The PDK used here is IHP SG13G2 with a modified .lib file: the timing, capacitance and power values were changed, while the .lef, .gds and wire RC files are unchanged. All results below are for the modified .lib, and differ from what the original PDK gives.

## config.mk

```make
export PLATFORM = ihp-sg13g2
export DESIGN_NAME = pb_slink_txn_arb
export DESIGN_NICKNAME = d
export VERILOG_FILES = /design/src/rtl/picobello_pkg.sv /design/src/rtl/pb_rr_pick.sv /design/src/rtl/pb_slink_txn_arb.sv
export SDC_FILE = /design/constraint.sdc
export NUM_CORES = 1
export LEC_CHECK = 0
export BUFFER_PORTS_ARGS = -buffer_cell sg13g2_buf_1
export CORE_AREA = 25 25 153 118
export CTS_CLUSTER_SIZE = 6
export DETAILED_ROUTE_END_ITERATION = 8
export DIE_AREA = 0 0 178 143
export LIB_FILES = /design/modified/sg13g2_stdcell_typ_1p20V_25C.lib
export PLACE_DENSITY = 0.6
export SLEW_MARGIN = 5
export SYNTH_ARGS = -nofsm -noshare
export SYNTH_HDL_FRONTEND = slang
export SYNTH_HIERARCHICAL = 1
export SYNTH_SLANG_ARGS = --single-unit
```

## constraint.sdc

```tcl
create_clock -name clk_i -period 1 [get_ports clk_i]
set_clock_uncertainty 0.2 [all_clocks]
set_input_delay 0 -clock clk_i [delete_from_list [all_inputs] [get_ports clk_i]]
set_output_delay 0 -clock clk_i [all_outputs]
set_load 0.02 [all_outputs]
```

## src/rtl/picobello_pkg.sv

```systemverilog
// Shared types for the serial-link transaction arbiter.
package picobello_pkg;

  typedef enum logic [1:0] {
    StIdle,
    StGrant,
    StCmd,
    StBusy
  } arb_state_e;

  // Read beat counter is one bit wider than the AXI len field.
  localparam int unsigned BeatCntW = 9;

endpackage

```

## src/rtl/pb_rr_pick.sv

```systemverilog
// Combinational round-robin pick: first set request at or after ptr_i, wrapping.
module pb_rr_pick #(
  parameter int unsigned NumReq = 4,
  localparam int unsigned IdxW = $clog2(NumReq)
) (
  input  logic [NumReq-1:0] req_i,
  input  logic [IdxW-1:0]   ptr_i,
  output logic [IdxW-1:0]   idx_o,
  output logic              valid_o
);

  int unsigned w_cand;

  always_comb begin
    idx_o   = '0;
    valid_o = 1'b0;
    w_cand  = 0;
    for (int unsigned i = 0; i < NumReq; i++) begin
      w_cand = 32'(ptr_i) + i;
      if (w_cand >= NumReq) w_cand = w_cand - NumReq;
      if (!valid_o && req_i[IdxW'(w_cand)]) begin
        valid_o = 1'b1;
        idx_o   = IdxW'(w_cand);
      end
    end
  end

endmodule

```

## src/rtl/pb_slink_txn_arb.sv

```systemverilog
// Transaction-atomic round-robin arbiter for the serial-link AXI master port.
module pb_slink_txn_arb
  import picobello_pkg::*;
#(
  parameter int unsigned NumReq        = 4,
  parameter int unsigned TimeoutCycles = 4096,
  localparam int unsigned IdxW = $clog2(NumReq),
  localparam int unsigned ToW  = $clog2(TimeoutCycles)
) (
  input  logic                   clk_i,
  input  logic                   rst_ni,
  input  logic [NumReq-1:0]      req_i,
  output logic [NumReq-1:0]      gnt_o,
  input  logic [NumReq-1:0]      cmd_valid_i,
  input  logic [NumReq-1:0]      cmd_write_i,
  input  logic [NumReq-1:0][7:0] cmd_len_i,
  output logic [NumReq-1:0]      cmd_ready_o,
  output logic                   mst_cmd_valid_o,
  input  logic                   mst_cmd_ready_i,
  output logic                   mst_cmd_write_o,
  output logic [7:0]             mst_cmd_len_o,
  input  logic                   mst_beat_i,
  input  logic                   mst_bresp_i,
  output logic [IdxW-1:0]        owner_o,
  output logic                   busy_o,
  output logic                   timeout_o
);

  arb_state_e            r_state, w_state_next;
  logic [IdxW-1:0]       r_owner, r_ptr;
  logic                  r_write;
  logic [7:0]            r_len;
  logic [BeatCntW-1:0]   r_beat_cnt;
  logic [ToW-1:0]        r_to_cnt;

  logic [IdxW-1:0]       w_pick_idx;
  logic                  w_pick_valid;
  logic                  w_release;
  logic                  w_timeout;
  logic                  w_cmd_fire;

  pb_rr_pick #(
    .NumReq (NumReq)
  ) u_rr_pick (
    .req_i   (req_i),
    .ptr_i   (r_ptr),
    .idx_o   (w_pick_idx),
    .valid_o (w_pick_valid)
  );

  always_comb begin
    w_state_next    = r_state;
    gnt_o           = '0;
    cmd_ready_o     = '0;
    mst_cmd_valid_o = 1'b0;
    mst_cmd_write_o = 1'b0;
    mst_cmd_len_o   = '0;
    w_release       = 1'b0;
    w_timeout       = 1'b0;
    w_cmd_fire      = 1'b0;
    unique case (r_state)
      StIdle: begin
        if (w_pick_valid) w_state_next = StGrant;
      end
      StGrant: begin
        gnt_o[r_owner] = 1'b1;
        if (!req_i[r_owner])          w_state_next = StIdle;
        else if (cmd_valid_i[r_owner]) w_state_next = StCmd;
      end
      StCmd: begin
        gnt_o[r_owner]  = 1'b1;
        mst_cmd_valid_o = 1'b1;
        mst_cmd_write_o = cmd_write_i[r_owner];
        mst_cmd_len_o   = cmd_len_i[r_owner];
        if (mst_cmd_ready_i) begin
          cmd_ready_o[r_owner] = 1'b1;
          w_cmd_fire           = 1'b1;
          w_state_next         = StBusy;
        end
      end
      StBusy: begin
        gnt_o[r_owner] = 1'b1;
        w_timeout      = (r_to_cnt == ToW'(TimeoutCycles - 1));
        // Writes end on the B handshake; reads end on the last R beat.
        w_release      = w_timeout ||
                         (r_write ? mst_bresp_i
                                  : (mst_beat_i && (r_beat_cnt == BeatCntW'(r_len))));
        if (w_release) w_state_next = StIdle;
      end
      default: w_state_next = StIdle;
    endcase
  end

  assign busy_o    = (r_state != StIdle);
  assign owner_o   = busy_o ? r_owner : '0;
  assign timeout_o = w_timeout;

  always_ff @(posedge clk_i or negedge rst_ni) begin
    if (!rst_ni) begin
      r_state    <= StIdle;
      r_owner    <= '0;
      r_ptr      <= '0;
      r_write    <= 1'b0;
      r_len      <= '0;
      r_beat_cnt <= '0;
      r_to_cnt   <= '0;
    end else begin
      r_state <= w_state_next;
      if (r_state == StIdle && w_pick_valid) r_owner <= w_pick_idx;
      if (w_cmd_fire) begin
        r_write    <= cmd_write_i[r_owner];
        r_len      <= cmd_len_i[r_owner];
        r_beat_cnt <= '0;
        r_to_cnt   <= '0;
      end else if (r_state == StBusy) begin
        if (mst_beat_i) r_beat_cnt <= r_beat_cnt + BeatCntW'(1);
        r_to_cnt <= r_to_cnt + ToW'(1);
      end
      if (w_release) begin
        r_ptr <= (r_owner == IdxW'(NumReq - 1)) ? '0 : r_owner + IdxW'(1);
      end
    end
  end

endmodule

```

## ihp-sg13g2_excerpts/config.mk

```make
# From ihp-sg13g2/config.mk (excerpt)
# The design's config.mk overrides what is set with ?=.
export DONT_USE_CELLS += \
sg13g2_lgcp_1 \
sg13g2_sighold \
sg13g2_slgcp_1 \
sg13g2_dfrbp_2
export IO_PLACER_V ?= Metal2
export IO_PLACER_H ?= Metal3
export MIN_ROUTING_LAYER    ?= Metal2
export MAX_ROUTING_LAYER    ?= Metal5
```

## ihp-sg13g2_excerpts/tech.lef

```lef
# From ihp-sg13g2/lef/sg13g2_tech.lef (excerpt)
LAYER Metal2
  TYPE ROUTING ;
  DIRECTION VERTICAL ;
  PITCH 0.48 ;
  WIDTH 0.20 ;
END Metal2
LAYER Metal3
  TYPE ROUTING ;
  DIRECTION HORIZONTAL ;
  PITCH 0.42 ;
  WIDTH 0.20 ;
END Metal3
LAYER Metal4
  TYPE ROUTING ;
  DIRECTION VERTICAL ;
  PITCH 0.48 ;
  WIDTH 0.20 ;
END Metal4
LAYER Metal5
  TYPE ROUTING ;
  DIRECTION HORIZONTAL ;
  PITCH 0.42 ;
  WIDTH 0.20 ;
END Metal5
# From ihp-sg13g2/lef/sg13g2_stdcell.lef (excerpt)
SITE CoreSite
  CLASS CORE ;
  SIZE 0.48 BY 3.78 ;
END CoreSite
```

## ihp-sg13g2_excerpts/setRC.tcl

```tcl
# From ihp-sg13g2/setRC.tcl (excerpt)
# Resistance in kohm and capacitance in pF, per um of wire. Final timing uses extracted values instead.
set_layer_rc -layer Metal2 -resistance 2.53519E-03 -capacitance 1.69121E-04
set_layer_rc -layer Metal3 -resistance 1.54329E-03 -capacitance 1.82832E-04
set_layer_rc -layer Metal4 -resistance 6.31424E-04 -capacitance 1.66454E-04
set_layer_rc -layer Metal5 -resistance 6.84051E-04 -capacitance 8.57431E-05
set_wire_rc -signal -resistance 2.07259E-03 -capacitance 1.73072E-04
set_wire_rc -clock -resistance 2.48603E-03 -capacitance 1.44812E-04
```

## ihp-sg13g2_excerpts/modified/cells.lib

```liberty
/* modified .lib: these are not the original PDK's values */
/* An excerpt, not the whole library; the values are the modified ones that the flow read. It holds,
   for a selection of cell families, the type with the most instances after synthesis (run 1). It
   also covers part of the worst setup path after layout (run 1). Some of that path's arcs have
   their delay table, with only the index points near the path's slews and loads. Further tables are
   examples, with their first few index points only. Everything else is left out. */
/* /design/modified/sg13g2_stdcell_typ_1p20V_25C.lib (modified) */
library (sg13g2_stdcell_typ_1p20V_25C) {
  delay_model : table_lookup;
  capacitive_load_unit (1,pf);
  leakage_power_unit : "1pW";
  time_unit : "1ns";
  voltage_unit : "1V";
  nom_voltage : 1.2;
  power_lut_template (POWER_7x7ds1) {
    variable_1 : input_transition_time;
    variable_2 : total_output_net_capacitance;
  }
  lu_table_template (TIMING_DELAY_7x7ds1) {
    variable_1 : input_net_transition;
    variable_2 : total_output_net_capacitance;
  }
  power_lut_template (passive_POWER_7x1ds1) {
    variable_1 : input_transition_time;
  }
  cell (sg13g2_a21oi_1) {
    area : 9.072;
    cell_leakage_power : 133.938;
    pin (Y) {
      direction : "output";
      function : "!((A1*A2)+B1)";
      timing () {
        related_pin : "A1";
        timing_sense : negative_unate;
        timing_type : combinational;
        cell_rise (TIMING_DELAY_7x7ds1) {
          index_1 ("0.0186, 0.0966, 0.174");
          index_2 ("0.001, 0.0234, 0.039");
          values ( \
            "0.0314298, 0.119731, 0.180053", \
            "0.048674, 0.141479, 0.202085", \
            "0.0581135, 0.159763, 0.22114" \
          );
        }
      }
    }
    pin (A1) {
      direction : "input";
      capacitance : 0.00301392;
    }
    pin (A2) {
      direction : "input";
      capacitance : 0.00304949;
    }
    pin (B1) {
      direction : "input";
      capacitance : 0.00287829;
    }
  }
  cell (sg13g2_and2_1) {
    area : 9.072;
    cell_leakage_power : 224.304;
    pin (X) {
      direction : "output";
      function : "(A*B)";
      timing () {
        related_pin : "B";
        timing_sense : positive_unate;
        timing_type : combinational;
        cell_rise (TIMING_DELAY_7x7ds1) {
          index_1 ("0.0186, 0.0966");
          index_2 ("0.001, 0.0234");
          values ( \
            "0.0829113, 0.163457", \
            "0.119085, 0.200554" \
          );
        }
      }
    }
    pin (A) {
      direction : "input";
      capacitance : 0.00251713;
    }
    pin (B) {
      direction : "input";
      capacitance : 0.00251076;
    }
  }
  cell (sg13g2_and4_1) {
    area : 14.5152;
    pin (X) {
      direction : "output";
      function : "(A*B*C*D)";
      timing () {
        related_pin : "A";
        timing_sense : positive_unate;
        timing_type : combinational;
        cell_rise (TIMING_DELAY_7x7ds1) {
          index_1 ("0.0186, 0.0966");
          index_2 ("0.001, 0.0234, 0.039");
          values ( \
            "0.133126, 0.23008, 0.283395", \
            "0.168316, 0.266073, 0.319293" \
          );
        }
      }
    }
    pin (A) {
      direction : "input";
      capacitance : 0.00234607;
    }
    pin (B) {
      direction : "input";
      capacitance : 0.00247083;
    }
    pin (C) {
      direction : "input";
      capacitance : 0.00246628;
    }
    pin (D) {
      direction : "input";
      capacitance : 0.00247416;
    }
  }
  cell (sg13g2_buf_1) {
    area : 7.2576;
    cell_leakage_power : 157.753;
    pin (X) {
      direction : "output";
      function : "A";
    }
    pin (A) {
      direction : "input";
      capacitance : 0.00208232;
    }
  }
  cell (sg13g2_buf_2) {
    area : 9.072;
    pin (X) {
      direction : "output";
      function : "A";
      timing () {
        related_pin : "A";
        timing_sense : positive_unate;
        timing_type : combinational;
        cell_rise (TIMING_DELAY_7x7ds1) {
          index_1 ("0.0186, 0.0966");
          index_2 ("0.001, 0.0468");
          values ( \
            "0.0476581, 0.107272", \
            "0.0794821, 0.140015" \
          );
        }
      }
    }
    pin (A) {
      direction : "input";
      capacitance : 0.00240972;
    }
  }
  cell (sg13g2_dfrbpq_1) {
    area : 48.9888;
    cell_leakage_power : 786.195;
    pin (Q) {
      direction : "output";
      function : "IQ";
      timing () {
        related_pin : "CLK";
        timing_sense : non_unate;
        timing_type : rising_edge;
        cell_rise (TIMING_DELAY_7x7ds1) {
          index_1 ("0.0186, 0.0966");
          index_2 ("0.001, 0.0234");
          values ( \
            "0.112545, 0.15952", \
            "0.139596, 0.186985" \
          );
        }
      }
    }
    pin (CLK) {
      direction : "input";
      capacitance : 0.00246502;
      internal_power () {
        rise_power (passive_POWER_7x1ds1) {
          index_1 ("0.0186, 0.0966");
          values ( \
            "0.00751182, 0.00724914" \
          );
        }
      }
    }
    pin (D) {
      direction : "input";
      capacitance : 0.00126346;
    }
    pin (RESET_B) {
      direction : "input";
      capacitance : 0.00452713;
    }
    ff (IQ,IQN) {
      clear : "RESET_B'";
      clocked_on : "CLK";
      next_state : "D";
    }
  }
  cell (sg13g2_inv_1) {
    area : 5.4432;
    cell_leakage_power : 58.593;
    pin (Y) {
      direction : "output";
      function : "!(A)";
      timing () {
        related_pin : "A";
        timing_sense : negative_unate;
        timing_type : combinational;
        cell_rise (TIMING_DELAY_7x7ds1) {
          index_1 ("0.0186, 0.0966, 0.174");
          index_2 ("0.001, 0.0234, 0.039");
          values ( \
            "0.0195365, 0.0806521, 0.12173", \
            "0.0378417, 0.12101, 0.163725", \
            "0.0469863, 0.152978, 0.200675" \
          );
        }
      }
    }
    pin (A) {
      direction : "input";
      capacitance : 0.00255203;
    }
  }
  cell (sg13g2_mux2_1) {
    area : 18.144;
    cell_leakage_power : 426.166;
    pin (X) {
      direction : "output";
      function : "(!S*A0)+(S*A1)";
      timing () {
        related_pin : "A0";
        timing_sense : positive_unate;
        timing_type : combinational;
        cell_rise (TIMING_DELAY_7x7ds1) {
          index_1 ("0.0186, 0.0966, 0.174");
          index_2 ("0.001, 0.0234, 0.039");
          values ( \
            "0.06221, 0.117818, 0.152772", \
            "0.0901744, 0.146045, 0.181074", \
            "0.109204, 0.165778, 0.20092" \
          );
        }
      }
      internal_power () {
        related_pin : "S";
        rise_power (POWER_7x7ds1) {
          index_1 ("0.0186, 0.0966, 0.174");
          index_2 ("0.001, 0.0234, 0.039");
          values ( \
            "0.00726142, 0.0075659, 0.0075879", \
            "0.00718834, 0.00747738, 0.0075241", \
            "0.00716338, 0.00739578, 0.00744506" \
          );
        }
      }
    }
    pin (A0) {
      direction : "input";
      capacitance : 0.00191858;
    }
    pin (A1) {
      direction : "input";
      capacitance : 0.00199038;
    }
    pin (S) {
      direction : "input";
      capacitance : 0.00348471;
    }
  }
  cell (sg13g2_nand2_2) {
    area : 10.8864;
    pin (Y) {
      direction : "output";
      function : "!(A*B)";
      timing () {
        related_pin : "A";
        timing_sense : negative_unate;
        timing_type : combinational;
        cell_fall (TIMING_DELAY_7x7ds1) {
          index_1 ("0.0186, 0.0966, 0.174");
          index_2 ("0.001, 0.0468");
          values ( \
            "0.0235951, 0.109214", \
            "0.0413646, 0.144402", \
            "0.0513905, 0.174967" \
          );
        }
      }
    }
    pin (A) {
      direction : "input";
      capacitance : 0.00475288;
    }
    pin (B) {
      direction : "input";
      capacitance : 0.00485616;
    }
  }
  cell (sg13g2_nand3_1) {
    area : 9.072;
    cell_leakage_power : 142.983;
    pin (Y) {
      direction : "output";
      function : "!(A*B*C)";
    }
    pin (A) {
      direction : "input";
      capacitance : 0.0024478;
    }
    pin (B) {
      direction : "input";
      capacitance : 0.00255807;
    }
    pin (C) {
      direction : "input";
      capacitance : 0.00253229;
    }
  }
  cell (sg13g2_nor2_1) {
    area : 7.2576;
    cell_leakage_power : 91.2159;
    pin (Y) {
      direction : "output";
      function : "!(A+B)";
    }
    pin (A) {
      direction : "input";
      capacitance : 0.00304068;
    }
    pin (B) {
      direction : "input";
      capacitance : 0.00291906;
    }
  }
  cell (sg13g2_nor2_2) {
    area : 10.8864;
    pin (Y) {
      direction : "output";
      function : "!(A+B)";
      timing () {
        related_pin : "B";
        timing_sense : negative_unate;
        timing_type : combinational;
        cell_rise (TIMING_DELAY_7x7ds1) {
          index_1 ("0.0186, 0.0966, 0.174");
          index_2 ("0.001, 0.0234");
          values ( \
            "0.0344776, 0.110242", \
            "0.0572592, 0.147899", \
            "0.0689821, 0.17939" \
          );
        }
      }
    }
    pin (A) {
      direction : "input";
      capacitance : 0.00580332;
    }
    pin (B) {
      direction : "input";
      capacitance : 0.00560432;
    }
  }
  cell (sg13g2_o21ai_1) {
    area : 9.072;
    cell_leakage_power : 145.636;
    pin (Y) {
      direction : "output";
      function : "!((A1+A2)*B1)";
      timing () {
        related_pin : "A1";
        timing_sense : negative_unate;
        timing_type : combinational;
        cell_rise (TIMING_DELAY_7x7ds1) {
          index_1 ("0.0186, 0.0966, 0.174");
          index_2 ("0.001, 0.0234");
          values ( \
            "0.0594889, 0.199028", \
            "0.08486, 0.227868", \
            "0.101357, 0.252551" \
          );
        }
      }
    }
    pin (A1) {
      direction : "input";
      capacitance : 0.00330412;
    }
    pin (A2) {
      direction : "input";
      capacitance : 0.00327379;
    }
    pin (B1) {
      direction : "input";
      capacitance : 0.00314544;
    }
  }
  cell (sg13g2_or4_1) {
    area : 14.5152;
    cell_leakage_power : 115.421;
    pin (X) {
      direction : "output";
      function : "(A+B+C+D)";
      timing () {
        related_pin : "A";
        timing_sense : positive_unate;
        timing_type : combinational;
        cell_rise (TIMING_DELAY_7x7ds1) {
          index_1 ("0.0186, 0.0966, 0.174");
          index_2 ("0.001, 0.0234, 0.039");
          values ( \
            "0.055391, 0.112497, 0.148728", \
            "0.0907166, 0.147697, 0.183941", \
            "0.115127, 0.17312, 0.209232" \
          );
        }
      }
    }
    pin (A) {
      direction : "input";
      capacitance : 0.00258785;
    }
    pin (B) {
      direction : "input";
      capacitance : 0.00249715;
    }
    pin (C) {
      direction : "input";
      capacitance : 0.00246439;
    }
    pin (D) {
      direction : "input";
      capacitance : 0.00238229;
    }
  }
  cell (sg13g2_xor2_1) {
    area : 14.5152;
    cell_leakage_power : 184.817;
    pin (X) {
      direction : "output";
      function : "(A^B)";
      timing () {
        related_pin : "A";
        timing_sense : non_unate;
        timing_type : combinational;
        cell_rise (TIMING_DELAY_7x7ds1) {
          index_1 ("0.0186, 0.0966, 0.174");
          index_2 ("0.001, 0.0234");
          values ( \
            "0.0534408, 0.173507", \
            "0.079479, 0.203628", \
            "0.0954135, 0.228983" \
          );
        }
      }
      internal_power () {
        related_pin : "B";
        rise_power (POWER_7x7ds1) {
          index_1 ("0.0186, 0.0966");
          index_2 ("0.001, 0.0234, 0.039");
          values ( \
            "0.00615989, 0.00579693, 0.00560928", \
            "0.0055558, 0.00550767, 0.00538643" \
          );
        }
      }
    }
    pin (A) {
      direction : "input";
      capacitance : 0.00465367;
    }
    pin (B) {
      direction : "input";
      capacitance : 0.00415984;
    }
  }
}
```

The following results are with the modified .lib, not the original.
Word level (Yosys, flattened, before mapping)
Cells that the tools add are included.
Widths: inputs -> output; s select.

cells by class
  add/subtract/negate cells = 10
  $lt $le $gt $ge = 10
  equal/unequal tests = 10
  mux-type cells = 54
  reduce and logical (&&, ||, !) cells = 17

operators by type and width
  kind                   number
  $mux 2                 15
  $mux 9                 3
  $mux 12                2
  $mux 1                 19
  $bmux 8 s2             1
  $mux 8                 2
  $lt 2x3->1 const B     5
  $bmux 1 s2             7
  $add 12x1->12 const B  1
  $eq 12x12->1 const B   1
  $mux 4                 3
  $add 9x1->9 const B    1
  $eq 9x8->1             1
  $ge 3x3->1 const B     3
  $pmux 2 s4             1
  $sub 2x1->2 const B    4
  $add 2x2->3 const B    2
  $eq 2x2->1 const B     3
  $logic_and 1x1->1      6
  $ne 2x2->1 const B     3
  $reduce_bool 2->1      3
  $reduce_and 4->1       1
  $add 2x1->3 const B    1
  $ge 2x3->1 const B     1
  10 further kinds       12

storage, ports and cells
  register bits = 36
  word-level logic and storage cells = 108

Depth between registers and ports, before layout
Gate-level depths: netlist (run 1).

  depth in word-level cells = 16
  mapped depth = 6
  depth with buffers taken out = 5

Modules after synthesis
Netlist (run 1), hierarchy kept.

modules (own cells, without submodules)
  module            instances  cells an instance  area each (µm²)  seq. area each (µm²)
  pb_slink_txn_arb  1          199                3,768.4          1,763.6
  pb_rr_pick        1          14                 136.1            0.0

Worst setup path before layout (run 1)
Ideal clock, no wire load.

  path kind = reg2reg
  start = register r_to_cnt[1]
  end = register r_to_cnt[9]
  library setup time = 0.087 ns
  data arrival time = 0.718 ns
  required time = 0.713 ns
  slack = -0.004 ns
  cell stages (with the launch flop) = 6
  buffers on the path = 0
  cells stage by stage = dfrbpq_1 -> nand3_1 -> nor3_2 -> nand4_1 -> xor2_1 -> nor2_2

on the way
  cells in the longest elaborated chain, start to end = 3

RTL lines
  element                 line                     RTL
  start, declared         pb_slink_txn_arb.sv:34   logic [ToW-1:0] r_to_cnt;
  start signal, assigned  pb_slink_txn_arb.sv:117  r_to_cnt <= r_to_cnt + ToW'(1);
  $add 12x1->12           pb_slink_txn_arb.sv:117
  $mux 12                 pb_slink_txn_arb.sv:115  end else if (r_state == StBusy) begin
  $mux 12                 pb_slink_txn_arb.sv:110  if (w_cmd_fire) begin

Every way passes these cells. The select of a mux whose other input is x is not followed.
A chain may end at the register's enable or synchronous reset.

Worst setup path after layout (run 1)
  start = register r_to_cnt[6]
  end = output timeout_o

on the way
  cells in the longest elaborated chain, start to end = 2

RTL lines
  element        line                    RTL
  $eq 12x12->1   pb_slink_txn_arb.sv:83  w_timeout = (r_to_cnt == ToW'(TimeoutCycles - 1));
  $mux 1         pb_slink_txn_arb.sv:61  unique case (r_state)
  end, declared  pb_slink_txn_arb.sv:26  output logic timeout_o

Every way passes these cells.

Cells and area after synthesis (run 1), for the excerpt's cell types
instances and area
  cell              number  total area (µm²)
  dfrbpq_1          36      1,763.6
  nor2_1            31      225.0
  xor2_1            25      362.9
  mux2_1            15      272.2
  and2_1            14      127.0
  nand3_1           13      117.9
  buf_1             8       58.1
  inv_1             8       43.5
  a21oi_1           6       54.4
  o21ai_1           3       27.2
  and4_1            1       14.5
  or4_1             1       14.5
  nand2_2           1       10.9
  nor2_2            1       10.9
  buf_2             1       9.1
  other types (14)  49      792.8
  total             213     3,904.5

Worst setup path after layout (run 1), arc by arc
With extracted wires. A load is pins plus wire; the timer also models wire resistance, so a delay can differ from the table's value at that load.

start of the path
  path kind = reg2out
  launch clock arrival = 0.1846 ns

arc by arc
  cell      timing arc  transitions  wire delay to the input (ns)  input transition (ns)  load capacitance (pF)  cell delay (ns)  output arrival (ns)
  dfrbpq_1  CLK->Q      rise->rise   0.0000                        0.0319                 0.0060                 0.1276           0.3122
  and2_1    B->X        rise->rise   0.0000                        0.0253                 0.0068                 0.1069           0.4191
  and4_1    A->X        rise->rise   0.0000                        0.0468                 0.0106                 0.1874           0.6066
  buf_2     A->X        rise->rise   0.0001                        0.0771                 0.0098                 0.0832           0.6899
  nand2_2   A->Y        rise->fall   0.0001                        0.0283                 0.0124                 0.0476           0.7376
  nor2_2    B->Y        fall->rise   0.0001                        0.0413                 0.0033                 0.0493           0.7870
  buf_2     A->X        rise->rise   0.0000                        0.0408                 0.0229                 0.0851           0.8722

at the end point
  data arrival time = 0.8726 ns
  required time = 0.8000 ns
  slack = -0.0726 ns

The following results are with the modified .lib, not the original.
==> results of run 1 <==
[cells by family after synthesis]
kind of cell	after synthesis
DFF	36
and+or+nand+nor	93
buffers and inverters	17
AOI/OAI and AO/OA	13
xor gates and xnor gates	28
muxes	26
[report_power, final]
part | internal, mW | switching, mW
Sequential | 1.75 | 0.216
Combinational | 1.77 | 1.39
Clock | 0.323 | 0.337
[stage by stage]
step / total power [mW] / util [%]
2_1_floorplan: 3.39 / -
3_3_place_gp: 4.29 / 42.3
3_5_place_dp: 4.33 / 42.3
4_1_cts: 5.43 / 53.0
5_1_grt: 6.15 / 55.5
6_report: 5.79 / 55.5
[worst max path at each step]
stage / to / depth (start not counted) / slack [ns] / from
global route: timeout_o / 6 / -0.16 / r_to_cnt[7]
global placement: r_ptr[1] / 5 / -0.07 / r_beat_cnt[6]
CTS: timeout_o / 6 / -0.07 / r_to_cnt[7]
detailed placement: r_ptr[1] / 5 / -0.09 / r_beat_cnt[6]
finish: timeout_o / 6 / -0.07 / r_to_cnt[6]
floorplan: r_ptr[0] / 5 / 0.01 / r_to_cnt[6]
[metal layers]
metal	part of all wire, %	vias up	GRT usage [%]
Metal1	-	1193	-
Metal3	52	81	12.0
Metal5	0.084	-	0
Metal4	2.6	2	0.0547
Metal2	46	1113	14.3
[cell type report]
cell class                 instances  share of cell area, %
clock buffer                       9                   2.04
clock inverter                     4                  0.340
inverter                           8                  0.708
multi-input combinational        160                   33.2
sequential                        36                   27.7
timing repair buffer             203                   36.0
[worst max-delay path: stages (launching register included)]
cell,delay (ns)
dfrbpq_1,0.13
and2_1,0.11
and4_1,0.19
buf_2,0.08
nand2_2,0.05
nor2_2,0.05
buf_2,0.09
[cell usage in the layout, fill, tap and decap left out, drive strengths merged, types with 2 or more instances in the layout]
master / instances
nand4: 3
buf: 164
xnor2: 3
nor2b: 2
o21ai: 3
nand2: 14
nor4: 2
a21oi: 6
nand3: 13
mux4: 11
and2: 14
xor2: 25
mux2: 15
a22oi: 2
dfrbpq: 36
nor3: 7
nand2b: 2
nor2: 32
inv: 12
dlygate4sd3: 48
[flip-flops by register name, summed over array words and instances (netlist names)]
register and cells:
r_ptr 2, r_len 8, r_to_cnt 12, r_state 2
r_beat_cnt 9, r_owner 2, r_write 1
[timing repair]
item | in CTS | in global routing
setup buffers | 18 | 8
hold buffers | 48 | 0
endpoints found under the setup margin | 48 | 52
pin swaps | 14 | 18
hold endpoints to repair | 37 | 0
resized for setup | 51 | 36
==> metrics.md, run 1 <==
| Metric | Value |
|---|---|
| Vias | 2,389 |
| Actual slew at the worst max-slew pin | 0.196 ns |
| Starting Density | 33.8% |
| Largest family of logic cells by synthesized area | simple AND/OR/NAND/NOR gates |
| Layout cell share with drive strength beyond 1 | 21.9% |
| Post-route DRC | 0 |
| Hold WS | 0.0413 ns |
| Routed WL | 11,900 µm |
| Hold Vio Cnt, Final | 0 |
| Worst-path clk slew | 0.04 ns |
| Pre-antenna DRT Iters | 4 |
| Die W | 178 µm |
| Slack of the critical path | -0.0726 ns |
| RD Place Congestion | 0.620 |
| Worst Path Arrival | 0.87 ns |
| Area taken by multi-input logic gates | 0.00213 mm² |
| Reg-to-reg endpoint | r_to_cnt[7] |
| Final instance area | 0.00640 mm² |
| # fillers | 601 |
| Synth area leaders | dfrbpq_1, mux4_1, xor2_1, mux2_1, nor2_1 |
| H-tree levels | 3 |
| Hold depth | 1 |
| Vias in the first global route | 2,555 |
| Setup TNS Final | -0.573 ns |
| Detail Route Antenna Nets | 0 |
| Clk Tree Root Cell | buf_4 |
| Die ar. | 0.0255 mm² |
| Well tap count | 0 |
| Reg2Reg Depth | 7 |
| HP Start | r_len[2] |
| Clock Sinks | 36 |
| Drt initial violations | 195 |
| TritonCTS clock tree | built |
| Post-synthesis net count | 262 |
| Max-slew violation count | 0 |
| GRT overflow | 0 |
| Total CTS buffers | 9 |
| Seq/Total Area, Yosys | 45.2% |
| DP Wirelength | 7820 µm |
| Area leader, netlist | dfrbpq_1 |
| Critical Path Fanout Max | 2 |
| Startpoint type of the worst setup path | flop |
| Ports | 71 |
| Hold Path Sink | r_len[2] |
| Synth top area share | 45.2% |
| Area Overhead vs Synth | 64.0% |
| Via density | 5.69 |
| Core Box Area | 0.0115 mm² |
| Final-report setup violation count | 20 |
| XOR/XNOR share of the synthesized area | 10.4% |
| Maximum clock rate | 0.932 GHz |
| Pre-CTS setup slack | -0.0875 ns |
| Leakage | 665 nW |
| Failing checks | negative setup slack |
| Cell row count | 24 |
| Area after DPL | 0.00488 mm² |
| Main synth FF type | dfrbpq_1 |
| Mux cell area share after synthesis | 17.7% |
| CP Class | reg -> out |
| Metal4 WL | 310 µm |
| Simple-gate area share of the yosys netlist | 20.5% |
| Nets | 467 |
| Port Buffers | 70 |
| Critical Path RT | 0.80 ns |
| Die Ht | 143 µm |
| Max-fanout violation count | 0 |
| HP Class | reg -> reg |
| RR Startpoint | r_to_cnt[1] |
| WL Metal2 | 5460 µm |
| FF/Latch Area | 0.00177 mm² |
| Crit end category | primary output |
| Max VDD drop | 14.9 mV |
| Synthesized instance count | 213 |
| Placed insts | 334 |
| Unique masters post-synth | 29 |
| Max_cap viols | 0 |
| Max-slew headroom | 92.2% |
| PwrDens | 904 mW/mm² |
| Clk buf depth | 2 |
| Avg Cell Area, Syn | 18.3 µm² |
| Final period util | 107% |
| Clk Latency, worst-skew pair | 0.19 ns |
| Metal3 Wirelength | 6150 µm |
| Post-DR wirelength/cell | 28.4 µm |
| Initial antenna violation count | 0 |
| RSZ-0062 raised after global routing | true |
| Gr usage total | 6.53% |
| Mapped Area | 0.00390 mm² |
| Global-route wire length before repair | 17,900 µm |
| Outcome | finished, violations left |
| Synth warn | 4 |
| Reg2reg setup slack | -0.06 ns |
| Largest net degree at the start of global routing | 9 |
| Compound-Gate Fraction of Synth Area | 3.34% |
| Crit path time final | 1.07 ns |
| Post-synth top cells | dfrbpq_1, nor2_1, xor2_1 |
| Top-count cell post-synth | dfrbpq_1 |
| Fin cells | 420 |
| N_diodes | 0 |
| Flops & latches, synth | 36 |
No activity file was read; power rests on OpenSTA's default activity.
==> run 2, diff against run 1 <==
--- a/config.mk
+++ b/config.mk
@@ -5,13 +5,15 @@
 export SDC_FILE = /design/constraint.sdc
 export NUM_CORES = 1
 export LEC_CHECK = 0
+export ABC_AREA = 1
 export BUFFER_PORTS_ARGS = -buffer_cell sg13g2_buf_1
-export CORE_AREA = 25 25 153 118
+export CORE_AREA = 25 25 162 124
 export CTS_CLUSTER_SIZE = 6
 export DETAILED_ROUTE_END_ITERATION = 8
-export DIE_AREA = 0 0 178 143
+export DIE_AREA = 0 0 187 149
+export GPL_ROUTABILITY_DRIVEN = 1
 export LIB_FILES = /design/modified/sg13g2_stdcell_typ_1p20V_25C.lib
-export PLACE_DENSITY = 0.6
+export PLACE_DENSITY = 0.59
 export SLEW_MARGIN = 5
 export SYNTH_ARGS = -nofsm -noshare
 export SYNTH_HDL_FRONTEND = slang
==> constraint.sdc (replaced) <==
create_clock -name clk_i -period 0.9 [get_ports clk_i]
set_clock_uncertainty 0.2 [all_clocks]
set_input_delay 0 -clock clk_i [delete_from_list [all_inputs] [get_ports clk_i]]
set_output_delay 0 -clock clk_i [all_outputs]
set_load 0.02 [all_outputs]
The following results are with the modified .lib, not the original.
==> metrics.md, run 2 <==
| Metric | Value |
|---|---|
| N_diodes | 0 |
| Hold Vio Cnt, Final | 3 |
| CP Class | reg -> reg |
| Ports | 71 |
| Clk Tree Root Cell | buf_4 |
| Nets | 697 |
| Synth warn | 4 |
| Max-fanout violation count | 0 |
| Crit end category | flop |
| Leakage | 645 nW |
| Area Overhead vs Synth | 78.0% |
| Clk Latency, worst-skew pair | 0.19 ns |
| Core Box Area | 0.0129 mm² |
| Failing checks | negative hold slack, negative setup slack |
| Post-DR wirelength/cell | 23.3 µm |
| Pre-CTS setup slack | -0.133 ns |
| Metal3 Wirelength | 5890 µm |
| Synth top area share | 39.2% |
| Avg Cell Area, Syn | 12.3 µm² |
| Outcome | finished, violations left |
| Mapped Area | 0.00450 mm² |
| Crit path time final | 1.21 ns |
| Largest register FFs | 12 |
| Detail Route Antenna Nets | 0 |
| Top reg by flops | r_to_cnt |
| Slack of the critical path | -0.308 ns |
| Post-synth top cells | nand2_1, inv_1, dfrbpq_1 |
| Clk buf depth | 2 |
| Routed WL | 15,200 µm |
| Top-count cell post-synth | nand2_1 |
| Max VDD drop | 29.6 mV |
| Vias in the first global route | 3,277 |
| Total CTS buffers | 9 |
| Worst-path clk slew | 0.04 ns |
| Hold_buf cts | 38 |
| TritonCTS clock tree | built |
| Vias | 3,525 |
| Final-report setup violation count | 57 |
| Area leader, netlist | dfrbpq_1 |
| Drt initial violations | 272 |
| Post-synthesis net count | 414 |
| Synthesized instance count | 365 |
| RD Place Congestion | 0.582 |
| Max layer used | Metal4 |
| Port Buffers | 70 |
| GRT overflow | 0 |
| Largest net degree at the start of global routing | 9 |
| Die Ht | 149 µm |
| Max_cap viols | 0 |
| Clock Sinks | 36 |
| Max-slew violation count | 0 |
| Die W | 187 µm |
| Metal4 WL | 1150 µm |
| DP Wirelength | 9770 µm |
| Global-route wire length before repair | 21,500 µm |
| Critical Path Fanout Max | 4 |
| Area after DPL | 0.00600 mm² |
| Placed insts | 557 |
| Worst Path Arrival | 1.11 ns |
| Main synth FF type | dfrbpq_1 |
| Via density | 5.40 |
| Hold WS | -0.0929 ns |
| Well tap count | 0 |
| Layout cell share with drive strength beyond 1 | 30.5% |
| Actual slew at the worst max-slew pin | 0.194 ns |
| HP Class | in -> reg |
| Synth area leaders | dfrbpq_1, nand2_1, inv_1, a21oi_1, o21ai_1 |
| Die ar. | 0.0279 mm² |
| Cell row count | 25 |
| Biggest regs | r_to_cnt: 12 flops, r_beat_cnt: 9 flops, r_len: 8 flops |
| Initial antenna violation count | 0 |
| Gr usage total | 6.84% |
| Startpoint type of the worst setup path | flop |
| Starting Density | 34.9% |
| Maximum clock rate | 0.828 GHz |
| Final period util | 134% |
| Post-route DRC | 0 |
| Tot Pwr | 8.53 mW |
| WL Metal2 | 8180 µm |
| Most common cell after layout, fill and taps aside | buf_1 |
| Final instance area | 0.00801 mm² |
| PwrDens | 1060 mW/mm² |
| Max-slew headroom | 92.3% |
| Seq/Total Area, Yosys | 39.2% |
| RSZ-0062 raised after global routing | true |
| Flops & latches, synth | 36 |
| Most frequent cells in the layout | buf_1, nand2_1, inv_1 |
| Fin cells | 653 |
| Critical Path RT | 0.81 ns |
| H-tree levels | 3 |
| Pre-antenna DRT Iters | 4 |
| Unique masters post-synth | 27 |
-- run 2: layout make-up --
type,instances,area [µm²]
flip-flops and latches,36,1770
fillers,663,4870
inverters,70,472
clock buffers,12,152
clock inverters,4,21.8
repair buffers,279,3060
multi-input cells,252,2530
-- run 2: worst paths after layout --
| kind | slack (ns) | cells past startpoint | end | from |
|---|---|---|---|---|
| worst max register to register | -0.31 | 14 | r_state[1] | r_owner[0] |
| worst min register to register | 0.07 | 2 | r_ptr[1] | r_ptr[1] |
| worst min-delay path | -0.09 | 5 | r_len[7] | cmd_len_i[7] |
| max in group asynchronous | 0.10 | 3 | r_to_cnt[3] | rst_ni |
| min in group asynchronous | 0.16 | 2 | r_beat_cnt[4] | rst_ni |
| worst max-delay path | -0.31 | 14 | r_state[1] | r_owner[0] |
-- run 2: logic make-up (layout without fill, tap and decap cells) --
kind of cell	Yosys count	count (layout)	share of synthesized area, %
XOR/XNOR	5	5	1.61
buffers and inverters	77	365	11.0
AND/OR/NAND/NOR	181	181	32.8
flip-flops	36	36	39.2
multiplexers	5	5	2.02
AO/OA/AOI/OAI	61	61	13.3
-- run 2: critical path, cell delays in order, from the launching register on --
cell      delay [ns]
dfrbpq_2        0.15
inv_4           0.04
buf_8           0.06
nand2_2         0.07
inv_4           0.05
buf_2           0.07
buf_8           0.05
buf_8           0.05
nand2_1         0.06
o21ai_1         0.06
nor2_2          0.08
a21oi_2         0.07
inv_2           0.04
a21oi_2         0.05
a21oi_2         0.04
-- run 2: stage by stage --
step / TNS (ns) / hold WS (ns) / util (%)
final: -9.62 / -0.0929 / 62.2
after detailed placement: -3.16 / -0.00301 / 46.6
after global placement: -2.38 / -0.00500 / 46.6
after floorplan: -0.461 / -0.145 / -
after CTS: -5.48 / -0.0930 / 58.1
after global routing: -12.70 / -0.0926 / 62.2
-- run 2: routing by layer --
layer,GRT usage [%],up-vias
Metal1,-,1765
Metal2,18.0,1578
Metal3,10.3,182
Metal4,0,0
Metal5,0,-
-- run 2: report_power, final --
group / switching, mW / internal [mW]
Sequential: 0.249 / 1.94
Combinational: 2.73 / 2.84
Clock: 0.380 / 0.394
Total: 3.35 / 5.17
-- run 2: repair_timing --
action	CTS	global route
pin swaps	25	32
endpoints found under the setup margin	55	58
resized for setup	113	72
setup buffers	39	25
hold endpoints to repair	28	3
==> run 3, diff against run 2 <==
--- a/config.mk
+++ b/config.mk
@@ -5,15 +5,14 @@
 export SDC_FILE = /design/constraint.sdc
 export NUM_CORES = 1
 export LEC_CHECK = 0
-export ABC_AREA = 1
 export BUFFER_PORTS_ARGS = -buffer_cell sg13g2_buf_1
-export CORE_AREA = 25 25 162 124
+export CORE_AREA = 25 25 153 118
 export CTS_CLUSTER_SIZE = 6
 export DETAILED_ROUTE_END_ITERATION = 8
-export DIE_AREA = 0 0 187 149
+export DIE_AREA = 0 0 178 143
 export GPL_ROUTABILITY_DRIVEN = 1
 export LIB_FILES = /design/modified/sg13g2_stdcell_typ_1p20V_25C.lib
-export PLACE_DENSITY = 0.59
+export PLACE_DENSITY = 0.6
 export SLEW_MARGIN = 5
 export SYNTH_ARGS = -nofsm -noshare
 export SYNTH_HDL_FRONTEND = slang
The following results are with the modified .lib, not the original.
==> metrics.md, run 3 (synthesis gave the netlist of run 1 again) <==
| Metric | Value |
|---|---|
| Outcome | finished, violations left |
| Failing checks | negative hold slack, negative setup slack |
| PwrDens | 1090 mW/mm² |
| # fillers | 579 |
| RD Place Congestion | 0.612 |
| Global-route wire length before repair | 16,800 µm |
| Hold depth | 3 |
| Worst Path Arrival | 0.99 ns |
| Pre-antenna DRT Iters | 4 |
| Clk Latency, worst-skew pair | 0.18 ns |
| Reg2Reg Depth | 7 |
| Biggest regs | r_to_cnt: 12 flops, r_beat_cnt: 9 flops, r_len: 8 flops |
| Hold Path Sink | r_len[7] |
| Placed insts | 348 |
| Area taken by multi-input logic gates | 0.00217 mm² |
| CP Class | reg -> reg |
| Actual slew at the worst max-slew pin | 0.176 ns |
| Detail Route Antenna Nets | 0 |
| Max VDD drop | 11.0 mV |
| Max-slew violation count | 0 |
| Area Overhead vs Synth | 72.6% |
| Post-route DRC | 0 |
| Clock Sinks | 36 |
| Routed WL | 11,500 µm |
| TritonCTS clock tree | built |
| H-tree levels | 3 |
| FF/Latch Area | 0.00178 mm² |
| Leakage | 636 nW |
| Gr usage total | 6.02% |
| Startpoint type of the worst setup path | flop |
| Cell row count | 24 |
| Drt initial violations | 120 |
| Final period util | 122% |
| Reg-to-reg endpoint | r_ptr[1] |
| Crit end category | flop |
| Fin util | 58.4% |
| Nets | 479 |
| N_diodes | 0 |
| Initial antenna violation count | 0 |
| Fin cells | 434 |
| Clk buf depth | 2 |
| Hold Vio Cnt, Final | 5 |
| HP Start | cmd_len_i[23] |
| Most common cell after layout, fill and taps aside | buf_1 |
| Largest net degree at the start of global routing | 9 |
| Critical Path Fanout Max | 3 |
| Max-slew headroom | 93.0% |
| Maximum clock rate | 0.909 GHz |
| Vias in the first global route | 2,516 |
| Top reg by flops | r_to_cnt |
| Tot Pwr | 7.32 mW |
| Crit path time final | 1.10 ns |
| Slack of the critical path | -0.200 ns |
| Post-DR wirelength/cell | 26.4 µm |
| Pre-CTS setup slack | -0.176 ns |
| RR Startpoint | r_to_cnt[2] |
| HP Class | in -> reg |
| RSZ-0062 raised after global routing | true |
| Hold WS | -0.0905 ns |
| Most frequent cells in the layout | buf_1, dlygate4sd3_1, buf_2 |
| Starting Density | 33.8% |
| Worst-path clk slew | 0.04 ns |
| Port Buffers | 70 |
| Die ar. | 0.0255 mm² |
| Total CTS buffers | 9 |
| Critical Path RT | 0.79 ns |
| DP Wirelength | 7900 µm |
| Vias | 2,334 |
| Setup TNS Final | -4.67 ns |
| Core Box Area | 0.0115 mm² |
| Clk Tree Root Cell | buf_4 |
| Die Ht | 143 µm |
| Ports | 71 |
| Well tap count | 0 |
| Largest register FFs | 12 |
| GRT overflow | 0 |
| Hold_buf cts | 33 |
| Max_cap viols | 0 |
| Die W | 178 µm |
| Area after DPL | 0.00498 mm² |
| Layout cell share with drive strength beyond 1 | 27.9% |
| Final instance area | 0.00674 mm² |
| Final-report setup violation count | 57 |
| Reg2reg setup slack | -0.20 ns |
| Max-fanout violation count | 0 |
| Via density | 5.38 |
[run 3: worst max-delay path by stage]
stage                            to           from
after global placement     r_ptr[0]  r_beat_cnt[5]
after detailed placement   r_ptr[1]    r_to_cnt[7]
after floorplan            r_ptr[0]    r_to_cnt[6]
final                      r_ptr[1]    r_to_cnt[2]
after CTS                 timeout_o    r_to_cnt[7]
after global routing      timeout_o    r_to_cnt[6]
[run 3: what timing repair did]
action,in CTS,in global routing
pin swaps,42,17
endpoints found under the hold margin,26,5
setup endpoints to repair,56,58
setup buffers,33,12
gates cloned,0,0
resized for setup,104,30
[run 3: cell type report]
class                           instances  area share [%]
Clock buffer                           11            2.15
Inverter                                8           0.861
Clock inverter                          4           0.323
Multi-Input combinational cell        160            32.2
Sequential cell                        36            26.4
Timing Repair Buffer                  215            38.1
[run 3: report_power, final]
part | internal [mW] | switching, mW
Clock | 0.382 | 0.361
Combinational | 2.65 | 1.74
Sequential | 1.95 | 0.238
Total | 4.98 | 2.34
[run 3: routing by layer]
| metal | global-route usage (%) | wire length (µm) | share of wire [%] | vias up |
|---|---|---|---|---|
| Metal1 | - | - | - | 1218 |
| Metal5 | 0 | 0 | 0 | - |
| Metal2 | 12.9 | 5330 | 46 | 1064 |
| Metal4 | 0.146 | 242 | 2.1 | 0 |
| Metal3 | 11.2 | 5900 | 51 | 52 |
[run 3: critical path: stages, from the launching register on]
cell      delay [ns]
dfrbpq_1        0.14
nand3_1         0.11
buf_1           0.08
buf_1           0.07
nor3_1          0.12
a22oi_1         0.09
a21oi_2         0.08
mux2_1          0.13
